**config.mk**
```make
export PLATFORM = asap7
export DESIGN_NAME = i2s_frame_sequencer
export DESIGN_NICKNAME = d
export VERILOG_FILES = /design/src/rtl/i2s_frame_sequencer.sv
export SDC_FILE = /design/constraint.sdc
export NUM_CORES = 1
export LEC_CHECK = 0
export ABC_AREA = 1
export BUFFER_PORTS_ARGS = -buffer_cell BUFx2_ASAP7_75t_R
export CAP_MARGIN = 20
export CORE_MARGIN = 0.75
export CORE_UTILIZATION = 40
export CORNER = BC
export CTS_CLUSTER_DIAMETER = 8
export DETAILED_ROUTE_END_ITERATION = 12
export GPL_ROUTABILITY_DRIVEN = 0
export PLACE_DENSITY = 0.64
export REMOVE_ABC_BUFFERS = 1
export SLEW_MARGIN = 10
export SYNTH_ARGS = -nofsm -noshare
export SYNTH_HDL_FRONTEND = slang
export SYNTH_SLANG_ARGS = --single-unit
```
**constraint.sdc**
```tcl
# times in ps, capacitances in fF
create_clock -name Clock -period 310 [get_ports Clock]
set_input_delay 31 -clock Clock [delete_from_list [all_inputs] [get_ports Clock]]
set_output_delay 31 -clock Clock [all_outputs]
set_load 1 [all_outputs]
```
**src/rtl/i2s_frame_sequencer.sv**
```systemverilog
// i2s_frame_sequencer
// Deserializes an I2S stream (already strobed into the system clock domain)
// into stereo frames and presents them through a valid/ready handshake.
//
// Ports
//   Clock       system clock, rising edge
//   Reset       synchronous, active-high
//   BitStrobe   one-cycle pulse per serial bit clock rising edge
//   LRCLK       word select (0 = left, 1 = right), sampled on BitStrobe
//   SDATA       serial data, MSB first, sampled on BitStrobe
//   BitCount    bit position within the current channel word (0 = delay slot)
//   SampleL/R   last committed stereo frame
//   FrameValid  SampleL/SampleR hold an unconsumed frame
//   FrameReady  consumer accepts the frame
//   Overrun     sticky: a frame was overwritten before it was consumed
//   ShortWord   one-cycle pulse when a channel word ends early
module i2s_frame_sequencer #(
  parameter int SAMPLE_BITS = 24
) (
  input  logic                   Clock,
  input  logic                   Reset,
  input  logic                   BitStrobe,
  input  logic                   LRCLK,
  input  logic                   SDATA,
  output logic [4:0]             BitCount,
  output logic [SAMPLE_BITS-1:0] SampleL,
  output logic [SAMPLE_BITS-1:0] SampleR,
  output logic                   FrameValid,
  input  logic                   FrameReady,
  output logic                   Overrun,
  output logic                   ShortWord
);

  localparam logic [4:0] CNT_LAST   = 5'(SAMPLE_BITS);
  localparam logic [4:0] CNT_CAP    = 5'(SAMPLE_BITS + 1);
  localparam logic [4:0] CNT_COMMIT = 5'(SAMPLE_BITS + 2);

  typedef enum logic [1:0] {SYNC, LEFT, RIGHT} state_t;

  state_t                 state_q, state_d;
  logic                   lr_prev_q, lr_prev_d;
  logic [4:0]             cnt_q, cnt_d;
  logic [SAMPLE_BITS-1:0] shift_q, shift_d;
  logic [SAMPLE_BITS-1:0] hold_l_q, hold_l_d;
  logic [SAMPLE_BITS-1:0] hold_r_q, hold_r_d;
  logic                   l_done_q, l_done_d;
  logic                   r_done_q, r_done_d;
  logic [SAMPLE_BITS-1:0] smp_l_q, smp_l_d;
  logic [SAMPLE_BITS-1:0] smp_r_q, smp_r_d;
  logic                   fv_q, fv_d;
  logic                   ovr_q, ovr_d;
  logic                   sw_q, sw_d;

  logic lr_edge, lr_rise, lr_fall, commit;

  always_ff @(posedge Clock) begin
    if (Reset) begin
      state_q   <= SYNC;
      lr_prev_q <= 1'b1;
      cnt_q     <= '0;
      shift_q   <= '0;
      hold_l_q  <= '0;
      hold_r_q  <= '0;
      l_done_q  <= 1'b0;
      r_done_q  <= 1'b0;
      smp_l_q   <= '0;
      smp_r_q   <= '0;
      fv_q      <= 1'b0;
      ovr_q     <= 1'b0;
      sw_q      <= 1'b0;
    end else begin
      state_q   <= state_d;
      lr_prev_q <= lr_prev_d;
      cnt_q     <= cnt_d;
      shift_q   <= shift_d;
      hold_l_q  <= hold_l_d;
      hold_r_q  <= hold_r_d;
      l_done_q  <= l_done_d;
      r_done_q  <= r_done_d;
      smp_l_q   <= smp_l_d;
      smp_r_q   <= smp_r_d;
      fv_q      <= fv_d;
      ovr_q     <= ovr_d;
      sw_q      <= sw_d;
    end
  end

  always_comb begin
    state_d   = state_q;
    lr_prev_d = lr_prev_q;
    cnt_d     = cnt_q;
    shift_d   = shift_q;
    hold_l_d  = hold_l_q;
    hold_r_d  = hold_r_q;
    l_done_d  = l_done_q;
    r_done_d  = r_done_q;
    smp_l_d   = smp_l_q;
    smp_r_d   = smp_r_q;
    fv_d      = fv_q;
    ovr_d     = ovr_q;
    sw_d      = 1'b0;
    commit    = 1'b0;

    lr_edge = lr_prev_q ^ LRCLK;
    lr_rise = ~lr_prev_q & LRCLK;
    lr_fall = lr_prev_q & ~LRCLK;

    if (BitStrobe) begin
      lr_prev_d = LRCLK;
      if (lr_edge)             cnt_d = '0;
      else if (cnt_q != 5'd31) cnt_d = cnt_q + 5'd1;

      if (cnt_d >= 5'd1 && cnt_d <= CNT_LAST)
        shift_d = {shift_q[SAMPLE_BITS-2:0], SDATA};

      case (state_q)
        SYNC: if (lr_fall) state_d = LEFT;
        LEFT: begin
          if (lr_edge) begin
            if (lr_rise) state_d = RIGHT;
            // Word ended before its last bit was captured: drop the channel.
            if (cnt_q < CNT_CAP) begin
              sw_d     = 1'b1;
              l_done_d = 1'b0;
            end
          end else if (cnt_d == CNT_CAP) begin
            // No shift happens at CNT_CAP, so shift_q already holds the word.
            hold_l_d = shift_q;
            l_done_d = 1'b1;
          end
        end
        RIGHT: begin
          if (lr_edge) begin
            if (lr_fall) state_d = LEFT;
            if (cnt_q < CNT_CAP) begin
              sw_d     = 1'b1;
              r_done_d = 1'b0;
            end
          end else if (cnt_d == CNT_CAP) begin
            hold_r_d = shift_q;
            r_done_d = 1'b1;
          end else if (cnt_d == CNT_COMMIT) begin
            // Commit point: publish only a fully captured pair, then rearm.
            commit   = l_done_q & r_done_q;
            l_done_d = 1'b0;
            r_done_d = 1'b0;
          end
        end
        default: state_d = SYNC;
      endcase
    end

    // Handshake runs every cycle; a commit wins over a same-cycle accept.
    if (commit) begin
      smp_l_d = hold_l_q;
      smp_r_d = hold_r_q;
      fv_d    = 1'b1;
      if (fv_q && !FrameReady) ovr_d = 1'b1;
    end else if (fv_q && FrameReady) begin
      fv_d = 1'b0;
    end
  end

  assign BitCount   = cnt_q;
  assign SampleL    = smp_l_q;
  assign SampleR    = smp_r_q;
  assign FrameValid = fv_q;
  assign Overrun    = ovr_q;
  assign ShortWord  = sw_q;

endmodule

```
# Word level (Yosys, flattened, before mapping)
# Cells that the tools add are included.
[classes]
addsub = 1
n_lt_le_gt_ge = 3
n_eq_ne = 14
muxes = 25
bitwise = 9
n_reduce_logical = 17
[ops]
columns = ["cell", "count"]
rows = [
  ["1-bit two-way mux", 16],
  ["4-bit AND reduction", 4],
  ["5-bit two-way mux", 3],
  ["2-bit != test (second input constant)", 6],
  ["5-bit equality test (second input constant)", 2],
  ["2-bit two-way mux", 4],
  ["7-bit AND reduction", 1],
  ["3-bit != test (second input constant)", 2],
  ["2-bit one-hot mux with 3 select lines", 1],
  ["5-bit by 1-bit adder with 5-bit output (second input constant)", 1],
  ["5-bit by 1-bit greater-or-equal comparator with 1-bit output (second input constant)", 1],
  ["5-bit less-or-equal comparator (second input constant)", 1],
  ["5-bit < comparator (second input constant)", 1],
  ["5-bit != test (second input constant)", 1],
  ["1-bit inverter", 5],
  ["2-bit AND reduction", 2],
  ["2-bit nonzero test", 2],
  ["4-bit OR reduction", 1],
  ["1-bit AND", 3],
  ["1-bit logical AND", 3],
  ["3-bit nonzero test", 1],
  ["2-bit by 1-bit equality test with 1-bit output (second input constant)", 1],
  ["2-bit equality test (second input constant)", 1],
  ["2-bit zero test", 1],
  ["other kinds (5)", 5],
]
[word_totals]
register_bits = 133
inputBits = 6
out_inout_bits = 56
elab_cells = 82

# Longest topological paths before layout
# Gate-level depths: netlist of run 1.
[logic_depth]
depth_word = 11
depth_mapped = 13
ltp_nobuf = 10

# Worst setup path before layout of run 1
# Ideal clock, no wire load.
[synth_timing]
kind = "reg-to-reg"
from = "register lr_prev_q"
to = "register smp_l_q[23] (netlist: SampleL[23])"
setup_time_ps = 15.3
t_arrival_ps = 222.9
required_time_ps = 294.7
setup_slack_ps = 71.7
path_stages_with_launch = 13
n_path_buf = 4
period_less_slack_ps = 238.3
cell_sequence = "DFFHQNx1 BUFx6f XNOR2x1 BUFx6f AOI21x1 NAND2x2 NOR2x2 AND2x4 NAND2x2 BUFx6f BUFx12f OAI21x1 NOR2x1"
[synth_via]
elab_chain_cells = 9
elab_cells_between_ends = 10
classes_between = "eq/ne (2); mux (7); bitwise (1)"
[synth_rtl]
columns = ["element", "line", "source"]
rows = [
  ["start, declared", "41", "logic lr_prev_q, lr_prev_d;"],
  ["start signal, assigned", "73", "lr_prev_q <= lr_prev_d;"],
  ["1-bit XOR (*)", "104", "lr_edge = lr_prev_q ^ LRCLK;"],
  ["5-bit two-way mux", "110", "if (lr_edge) cnt_d = '0;"],
  ["5-bit two-way mux", "108", "if (BitStrobe) begin"],
  ["5-bit equality test", "142", "end else if (cnt_d == CNT_COMMIT) begin"],
  ["1-bit two-way mux", "142", ""],
  ["1-bit two-way mux", "139", "end else if (cnt_d == CNT_CAP) begin"],
  ["1-bit two-way mux (*)", "133", "if (lr_edge) begin"],
  ["1-bit two-way mux (*)", "116", "case (state_q)"],
  ["1-bit two-way mux (*)", "108", ""],
  ["end signal, assigned", "80", "smp_l_q <= smp_l_d;"],
  ["end, declared", "48", "logic [SAMPLE_BITS-1:0] smp_l_q, smp_l_d;"],
]
# Mark *: on every way between the ends. The rest lies on a longest branch, timed or not. The select of a mux whose other input is x is not followed.
# A chain may end at the register's enable or synchronous reset.

# Worst setup path after layout of run 1
[layout_timing]
from = "register cnt_q[1] (netlist: BitCount[1])"
to = "register hold_l_q[6]"
[layout_via]
elab_chain_cells = 6
elab_cells_between_ends = 7
classes_between = "add/sub (1); eq/ne (2); mux (3); reduce/logical (1)"
[layout_rtl]
columns = ["element", "line", "source"]
rows = [
  ["start, declared", "42", "logic [4:0] cnt_q, cnt_d;"],
  ["start signal, assigned", "74", "cnt_q <= cnt_d;"],
  ["5-bit by 1-bit adder with 5-bit output or 5-bit != test (tied branches)", "111", "else if (cnt_q != 5'd31) cnt_d = cnt_q + 5'd1;"],
  ["5-bit two-way mux (*)", "111", ""],
  ["5-bit two-way mux (*)", "110", ""],
  ["5-bit two-way mux (*)", "108", ""],
  ["5-bit equality test (*)", "126", "end else if (cnt_d == CNT_CAP) begin"],
  ["4-bit AND reduction (no source line) (*)", "-", ""],
  ["end signal, assigned", "76", "hold_l_q <= hold_l_d;"],
  ["end, declared", "44", "logic [SAMPLE_BITS-1:0] hold_l_q, hold_l_d;"],
]
# Marks and branches as above.

==> results of run 1 <==
[cell usage in the layout (no fill, tap or decap), types with 2 or more instances in the layout]
| cell type | n |
|---|---|
| AND2x2 | 73 |
| AND3x1 | 2 |
| AO21x1 | 6 |
| AOI21x1 | 62 |
| BUFx10 | 16 |
| BUFx12 | 2 |
| BUFx2 | 70 |
| BUFx24 | 2 |
| BUFx3 | 13 |
| BUFx4f | 4 |
| BUFx6f | 6 |
| DFFHQNx1 | 133 |
| INVx1 | 145 |
| INVx3 | 5 |
| NAND2x1 | 10 |
| NAND2x2 | 3 |
| NAND3x1 | 27 |
| NOR2x1 | 85 |
| OA21x2 | 32 |
| OAI21x1 | 105 |
[through the flow]
step           setup TNS (ps)  cell area [sq um]  setup WS (ps)  hold slack, ps  power (mW)
6_report                    0                106           29.5            2.93        1.50
5_1_grt                     0                106           24.5           0.424        1.54
4_1_cts                     0                106           39.5           0.689        1.51
3_3_place_gp                0               99.5           41.9            37.6       0.775
3_5_place_dp                0               99.5           39.1            37.8       0.774
2_1_floorplan           -6468               89.8          -70.3            25.7       0.784
[worst paths after layout]
kind,cells after the start,startpoint,slack (ps),end
worst max-delay path,8,BitCount[1],30,hold_l_q[6]
worst min-delay path,4,LRCLK,3,lr_prev_q
worst max register to register,8,BitCount[1],30,hold_l_q[6]
worst min register to register,1,Overrun,37,Overrun
[timing repair]
item,4_1_cts,5_1_grt
hold endpoints to repair,6,0
hold buffers,6,0
setup buffers,0,0
[cell type report]
type | instances | area (sq um) | area share, %
repair buffers | 86 | 6.90 | 6.53
inverters | 146 | 6.42 | 6.07
multi-input cells | 416 | 44.6 | 42.2
clock buffers | 28 | 5.39 | 5.11
flip-flops and latches | 133 | 38.8 | 36.7
clock inverters | 4 | 0.292 | 0.276
well taps | 112 | 3.27 | 3.09
[sequential cells by signal, summed over array words and instances (netlist names), 2 cells and up]
| name | count |
|---|---|
| SampleL | 24 |
| state_q | 2 |
| SampleR | 24 |
| BitCount | 5 |
| shift_q | 24 |
| hold_l_q | 24 |
| hold_r_q | 24 |
[metal layers]
metal / track usage, % / up-vias
M1: - / 2407
M2: 15.0 / 2902
M3: 11.7 / 134
M4: 2.30 / 48
M5: 2.17 / 0
M6: 0 / 0
M7: 0 / -
[Yosys cell counts (all sizes together)]
library cell	number	share of area (%)
INV	146	6.8
DFFHQN	133	41
OAI21	105	13
NOR2	86	8.0
AND2	74	6.9
AOI21	62	7.6
BUF	50	5.1
OA21	32	3.5
NAND3	27	4.6
NAND2	13	1.4
AO21	6	0.55
AND3	2	0.18
AND4	1	0.11
AO221	1	0.15
AO31	1	0.25
AOI211	1	0.18
AOI22	1	0.15
NOR3	1	0.17
OR4	1	0.11
XNOR2	1	0.18
XOR2	1	0.17
[worst max-delay path: stages (launching register included)]
cell	delay (ps)
DFFHQNx1	55
NOR2x1	18
NAND2x1	15
AOI21x1	24
NAND2x2	17
OR4x1	30
BUFx6f	19
AND2x2	39
NOR2x1	8
[kinds of logic (layout without fill, tap and decap cells)]
logic type,count (synthesis),count (layout),share of synthesized area [%]
AOI/OAI and AO/OA,209,209,25.3
xor gates and xnor gates,2,2,0.355
buffers and inverters,196,264,11.9
DFF,133,133,41.0
and+or+nand+nor,205,205,21.5
[power by group through the flow]
stage	Combinational, mW	Clock (mW)	Sequential [mW]
floorplan	0.106	0	0.678
global placement	0.0964	0	0.678
detailed placement	0.0962	0	0.678
CTS	0.0981	0.758	0.659
global route	0.103	0.777	0.658
finish	0.0972	0.749	0.658
==> flow_metrics.env, run 1 <==
export IMPL_min_path_type="in2reg"
export IMPL_hpwl_um=919
export IMPL_p_leak_nw=66.4
export IMPL_die_x_um=16.9
export IMPL_critPathKind="reg2reg"
export IMPL_cts_buffers=17
export IMPL_pin_count=62
export IMPL_detail_route_first_pass_iterations=3
export IMPL_max_cap_violations=0
export IMPL_p_switching_uw=337
export IMPL_coreArea_sq_um=232
export IMPL_dp_cells=887
export IMPL_p_seq_share_pct=43.8
export IMPL_finalSetupViolCount=0
export IMPL_clk_latency_ps=62
export IMPL_cts_resized=0
export IMPL_grt_pass1_wl_um=2360
export IMPL_status="finished, final reports clean"
export IMPL_crit_arrival_ps=331
export IMPL_portBuffers=61
export IMPL_drv_slew=0
export IMPL_cts_tree="built"
export IMPL_syn_to_final_growth_pct=11.7
export IMPL_min_period_ps=280
export IMPL_switching_share_pct=22.4
export IMPL_clk_path_buf_depth=2
export IMPL_drive_above_1_share_pct=28.4
export IMPL_fin_util_pct=45.6
export IMPL_m2Wirelength_um=625
export IMPL_tightest_slew_ps=152
export IMPL_comb_power_share_pct=6.5
export IMPL_path_max_fanout=49
export IMPL_nFillCells=1201
export IMPL_drc=0
export IMPL_gr_total_overflow=0
export IMPL_yosys_warnings=1
export IMPL_diodes=0
export IMPL_cts_max_level=4
export IMPL_crit_path_end_kind="flip-flop"
export IMPL_nets=806
export IMPL_skew_ps=4.26
export IMPL_peakVddDrop_v=0.00421
export IMPL_grt_use_total_pct=6.33
export IMPL_min_period_over_period_pct=90.5
export IMPL_p_clk_share_pct=49.8
export IMPL_die_area_sq_um=285
export IMPL_yosysUniqueCellTypes=30
export IMPL_grt_max_degree=57
export IMPL_cp_required_ps=361
export IMPL_syn_area_sq_um=94.6
export IMPL_synth_area_per_cell_sq_um=0.127
export IMPL_vias=5491
export IMPL_max_slew_margin_pct=52.5
export IMPL_wl_um=1380
export IMPL_dr_first_iter_drc_count=80
export IMPL_grt_pass1_vias=5295
export IMPL_start_util_pct=40.8
export IMPL_dr_max_layer_used="M5"
export IMPL_start_kind="flip-flop"
export IMPL_rsz0062_at_grt="false"
export IMPL_viasPerCell=5.94
export IMPL_ys_seq_elements=133
export IMPL_finalHoldViolCount=0
export IMPL_wl_per_cell_um=1.49
export IMPL_path_clk_slew_ps=12
export IMPL_synth_cells=745
export IMPL_rows=56
export IMPL_cell_internal_pwr_mw=1.17
export IMPL_stdcell_count=925
export IMPL_clockRootBuffer="BUFx4"
export IMPL_power_density_nw_per_um2=14200
export IMPL_m4_length_um=73
export IMPL_ant_nets=0
export IMPL_fp_dieH_um=16.9
export IMPL_seq_area_frac_synth_pct=41.0
export IMPL_wl_m3_um=639
export IMPL_cts_sink_count=133
export IMPL_max_freq_ghz=3.57
Note: power is estimated with default switching activity, not from simulation.
==> run 2, diff against run 1 <==
--- a/config.mk
+++ b/config.mk
@@ -14,6 +14,7 @@
 export CTS_CLUSTER_DIAMETER = 8
 export DETAILED_ROUTE_END_ITERATION = 12
 export GPL_ROUTABILITY_DRIVEN = 0
+export HOLD_SLACK_MARGIN = 10.0
 export PLACE_DENSITY = 0.64
 export REMOVE_ABC_BUFFERS = 1
 export SLEW_MARGIN = 10
==> flow_metrics.env, run 2 (synthesized netlist as in run 1, its figures left out) <==
export IMPL_startpoint="BitCount[1]"
export IMPL_path_max_fanout=49
export IMPL_start_util_pct=40.8
export IMPL_diodes=0
export IMPL_dp_slack_ps=39.1
export IMPL_cts_buffers=17
export IMPL_grt_pass1_wl_um=2360
export IMPL_viasPerCell=5.94
export IMPL_finalPower_mw=1.50
export IMPL_max_freq_ghz=3.62
export IMPL_drive_above_1_share_pct=28.6
export IMPL_cts_resized=0
export IMPL_cts_tree="built"
export IMPL_clockRootBuffer="BUFx4"
export IMPL_min_path_type="in2reg"
export IMPL_rows=56
export IMPL_stdcell_count=927
export IMPL_vias=5508
export IMPL_max_cap_violations=0
export IMPL_finalSetupViolCount=0
export IMPL_nets=808
export IMPL_die_area_sq_um=285
export IMPL_critPathKind="reg2reg"
export IMPL_fp_dieH_um=16.9
export IMPL_hpwl_um=919
export IMPL_ant_nets=0
export IMPL_drc=0
export IMPL_p_leak_nw=66.5
export IMPL_pin_count=62
export IMPL_grt_pass1_vias=5305
export IMPL_nFillCells=1200
export IMPL_rsz0062_at_grt="false"
export IMPL_status="finished, final reports clean"
export IMPL_min_period_over_period_pct=89.0
export IMPL_cts_sink_count=133
export IMPL_final_cell_mix="INVx1 (145), DFFHQNx1 (133), OAI21x1 (105), NOR2x1 (85), AND2x2 (73)"
export IMPL_min_period_ps=276
export IMPL_grt_use_total_pct=6.34
export IMPL_crit_path_end_kind="flip-flop"
export IMPL_wl_um=1380
export IMPL_syn_to_final_growth_pct=11.8
export IMPL_crit_arrival_ps=327
export IMPL_portBuffers=61
export IMPL_wl_per_cell_um=1.49
export IMPL_path_clk_slew_ps=12
export IMPL_hold_ws_ps=12.6
export IMPL_min_from="SDATA"
export IMPL_start_kind="flip-flop"
export IMPL_dr_first_iter_drc_count=101
export IMPL_clk_path_buf_depth=2
export IMPL_power_density_nw_per_um2=14200
export IMPL_fin_ws_ps=34.1
export IMPL_cts_max_level=4
export IMPL_tightest_slew_ps=151
export IMPL_die_x_um=16.9
export IMPL_cp_required_ps=361
export IMPL_detail_route_first_pass_iterations=3
export IMPL_finalHoldViolCount=0
export IMPL_clk_latency_ps=62
export IMPL_peakVddDrop_v=0.00420
export IMPL_drv_slew=0
export IMPL_rr_startpoint="BitCount[1]"
export IMPL_dp_cells=887
export IMPL_final_common_cell="INVx1"
export IMPL_max_slew_margin_pct=52.9
export IMPL_grt_max_degree=57
export IMPL_skew_ps=4.26
export IMPL_gr_total_overflow=0
export IMPL_coreArea_sq_um=232
## run 2: changes by cell type in the layout (fill, tap and decap cells not counted), sizes merged
cell	previous run	this run
BUF	114	116
## run 2: path summary, 6_finish.rpt
kind,endpoint,slack (ps),cells past startpoint
setup / recovery,hold_l_q[6],34,8
hold / removal,shift_q[0],13,5
setup reg to reg,hold_l_q[6],34,8
hold reg to reg,Overrun,37,1
## run 2: worst max-delay path, stage by stage (launching register included)
cell and delay [ps]:
DFFHQNx1 55, NOR2x1 18, NAND2x1 15, AOI21x1 24, NAND2x2 17, OR4x1 30
BUFx6f 20, AND2x2 38, NOR2x1 8
## run 2: cell type report
type	count	area, sq um	area share (%)
clock buffers	28	5.39	5.10
inverters	146	6.42	6.06
well taps	112	3.27	3.09
multi-input cells	416	44.6	42.2
flip-flops and latches	133	38.8	36.7
repair buffers	88	7.04	6.66
clock inverters	4	0.292	0.276
## run 2: per-layer routing
metal / wire (um) / share of wire [%] / up-vias / track usage (%)
M7: 0 / 0 / - / 0
M6: 0 / 0 / 0 / 0
M5: 43 / 3.1 / 0 / 2.17
M4: 72 / 5.2 / 49 / 2.27
M3: 636 / 46 / 139 / 11.7
M2: 625 / 45 / 2909 / 15.0
M1: - / - / 2411 / -
## run 2: timing repair
action	in CTS	in global routing
setup buffers	0	0
hold buffers	8	0
hold endpoints to repair	9	0
## run 2: through the flow
step                      setup TNS (ps)  instance area [sq um]  utilization (%)
after floorplan                    -6468                   89.8                -
after global placement                 0                   99.5             42.9
after detailed placement               0                   99.5             42.9
after CTS                              0                    106             45.6
after global routing                   0                    106             45.6
final                                  0                    106             45.6
## run 2: where the power goes
group	internal, mW	switching [mW]	total [mW]
Sequential	0.653	0.00551	0.658
Combinational	0.0319	0.0656	0.0976
Clock	0.482	0.266	0.748
Total	1.17	0.337	1.50
==> run 3, diff against run 2 <==
--- a/config.mk
+++ b/config.mk
@@ -8,14 +8,17 @@
 export ABC_AREA = 1
 export BUFFER_PORTS_ARGS = -buffer_cell BUFx2_ASAP7_75t_R
 export CAP_MARGIN = 20
+export CELL_PAD_IN_SITES_DETAIL_PLACEMENT = 1
+export CELL_PAD_IN_SITES_GLOBAL_PLACEMENT = 2
 export CORE_MARGIN = 0.75
 export CORE_UTILIZATION = 40
 export CORNER = BC
 export CTS_CLUSTER_DIAMETER = 8
+export CTS_CLUSTER_SIZE = 25
 export DETAILED_ROUTE_END_ITERATION = 12
 export GPL_ROUTABILITY_DRIVEN = 0
 export HOLD_SLACK_MARGIN = 10.0
-export PLACE_DENSITY = 0.64
+export PLACE_DENSITY = 0.87
 export REMOVE_ABC_BUFFERS = 1
 export SLEW_MARGIN = 10
 export SYNTH_ARGS = -nofsm -noshare
==> flow_metrics.env, run 3 (synthesized netlist as in run 1, its figures left out) <==
export IMPL_gr_total_overflow=0
export IMPL_tightest_slew_ps=159
export IMPL_grt_max_degree=57
export IMPL_cts_tree="built"
export IMPL_diodes=0
export IMPL_path_max_fanout=49
export IMPL_viasPerCell=6.10
export IMPL_hold_ws_ps=13.8
export IMPL_coreArea_sq_um=232
export IMPL_max_slew_margin_pct=50.2
export IMPL_final_common_cell="INVx1"
export IMPL_finalPower_mw=1.48
export IMPL_grt_pass1_wl_um=2630
export IMPL_status="finished, final reports clean"
export IMPL_crit_path_end_kind="flip-flop"
export IMPL_critPathKind="reg2reg"
export IMPL_die_area_sq_um=285
export IMPL_max_freq_ghz=3.47
export IMPL_seq_area_sq_um=38.8
export IMPL_final_cell_mix="INVx1 (145), DFFHQNx1 (133), OAI21x1 (105), NOR2x1 (85)"
export IMPL_wl_um=1500
export IMPL_multiInputGateArea_sq_um=44.6
export IMPL_max_cap_violations=0
export IMPL_grt_pass1_vias=5941
export IMPL_clk_path_buf_depth=2
export IMPL_path_clk_slew_ps=11
export IMPL_grt_use_total_pct=6.96
export IMPL_clockRootBuffer="BUFx4"
export IMPL_nFillCells=1465
export IMPL_min_period_over_period_pct=92.9
export IMPL_final_area_sq_um=105
export IMPL_rows=56
export IMPL_die_x_um=16.9
export IMPL_rrSetupSlack_ps=22
export IMPL_crit_arrival_ps=339
export IMPL_finalHoldViolCount=0
export IMPL_dp_cells=884
export IMPL_ant_nets=0
export IMPL_finalSetupViolCount=0
export IMPL_skew_ps=3.73
export IMPL_wl_per_cell_um=1.63
export IMPL_cts_buffers=17
export IMPL_nets=805
export IMPL_clk_latency_ps=61
export IMPL_p_leak_nw=66.2
export IMPL_power_density_nw_per_um2=14000
export IMPL_fin_util_pct=45.5
export IMPL_postPlaceCellArea_sq_um=99.5
export IMPL_peakVddDrop_v=0.00410
export IMPL_hpwl_um=1040
export IMPL_detail_route_first_pass_iterations=3
export IMPL_dr_first_iter_drc_count=58
export IMPL_drv_slew=0
export IMPL_pin_count=62
export IMPL_min_path_type="in2reg"
export IMPL_portBuffers=61
export IMPL_postCtsSetupRepairBufs=0
export IMPL_stdcell_count=921
export IMPL_cp_required_ps=361
export IMPL_drc=0
export IMPL_start_kind="flip-flop"
export IMPL_syn_to_final_growth_pct=11.5
export IMPL_cts_sink_count=133
export IMPL_drive_above_1_share_pct=28.1
export IMPL_start_util_pct=40.8
export IMPL_min_period_ps=288
export IMPL_vias=5618
export IMPL_cts_max_level=4
export IMPL_fp_dieH_um=16.9
export IMPL_rsz0062_at_grt="false"
[run 3: path summary, 6_finish.rpt]
kind	endpoint	startpoint	depth (start not counted)
min	shift_q[0]	SDATA	5
max	hold_l_q[6]	lr_prev_q	7
max reg2reg	hold_l_q[6]	lr_prev_q	7
min reg2reg	Overrun	Overrun	1
[run 3: worst max-delay path: stages, from the launching register on]
cell,delay [ps]
DFFHQNx1,54
XNOR2x1,36
AOI21x1,32
NAND2x2,17
OR4x1,30
BUFx6f,21
AND2x2,38
NOR2x1,9
[run 3: metal layers]
| layer | wire length [um] | track usage, % | vias up |
|---|---|---|---|
| M1 | - | - | 2402 |
| M5 | 41 | 2.16 | 0 |
| M2 | 647 | 15.4 | 3013 |
| M3 | 739 | 14.2 | 151 |
| M7 | 0 | 0 | - |
| M6 | 0 | 0 | 0 |
| M4 | 76 | 2.17 | 52 |
[run 3: layout make-up]
class | instances | share of cell area (%)
clock buffers | 29 | 5.10
inverters | 146 | 6.08
multi-input cells | 416 | 42.3
well taps | 112 | 3.10
repair buffers | 85 | 6.65
flip-flops and latches | 133 | 36.8
[run 3: report_power, final]
part           leakage [nW]  internal [mW]  switching [mW]  total [mW]
sequential             21.9          0.653         0.00547       0.659
combinational          39.3         0.0318          0.0667      0.0985
clock                  5.01          0.473           0.249       0.722
total                  66.2           1.16           0.321        1.48
[run 3: what timing repair did]
action,4_1_cts,5_1_grt
gates resized for setup,0,0
endpoints found under the hold margin,6,0
hold buffers,8,0
[run 3: through the flow]
| stage | setup TNS [ps] | worst slack [ps] |
|---|---|---|
| 4_1_cts | 0 | 42.1 |
| 3_5_place_dp | 0 | 39.4 |
| 3_3_place_gp | 0 | 44.9 |
| 6_report | 0 | 21.9 |
| 5_1_grt | 0 | 29.7 |
| 2_1_floorplan | -6468 | -70.3 |
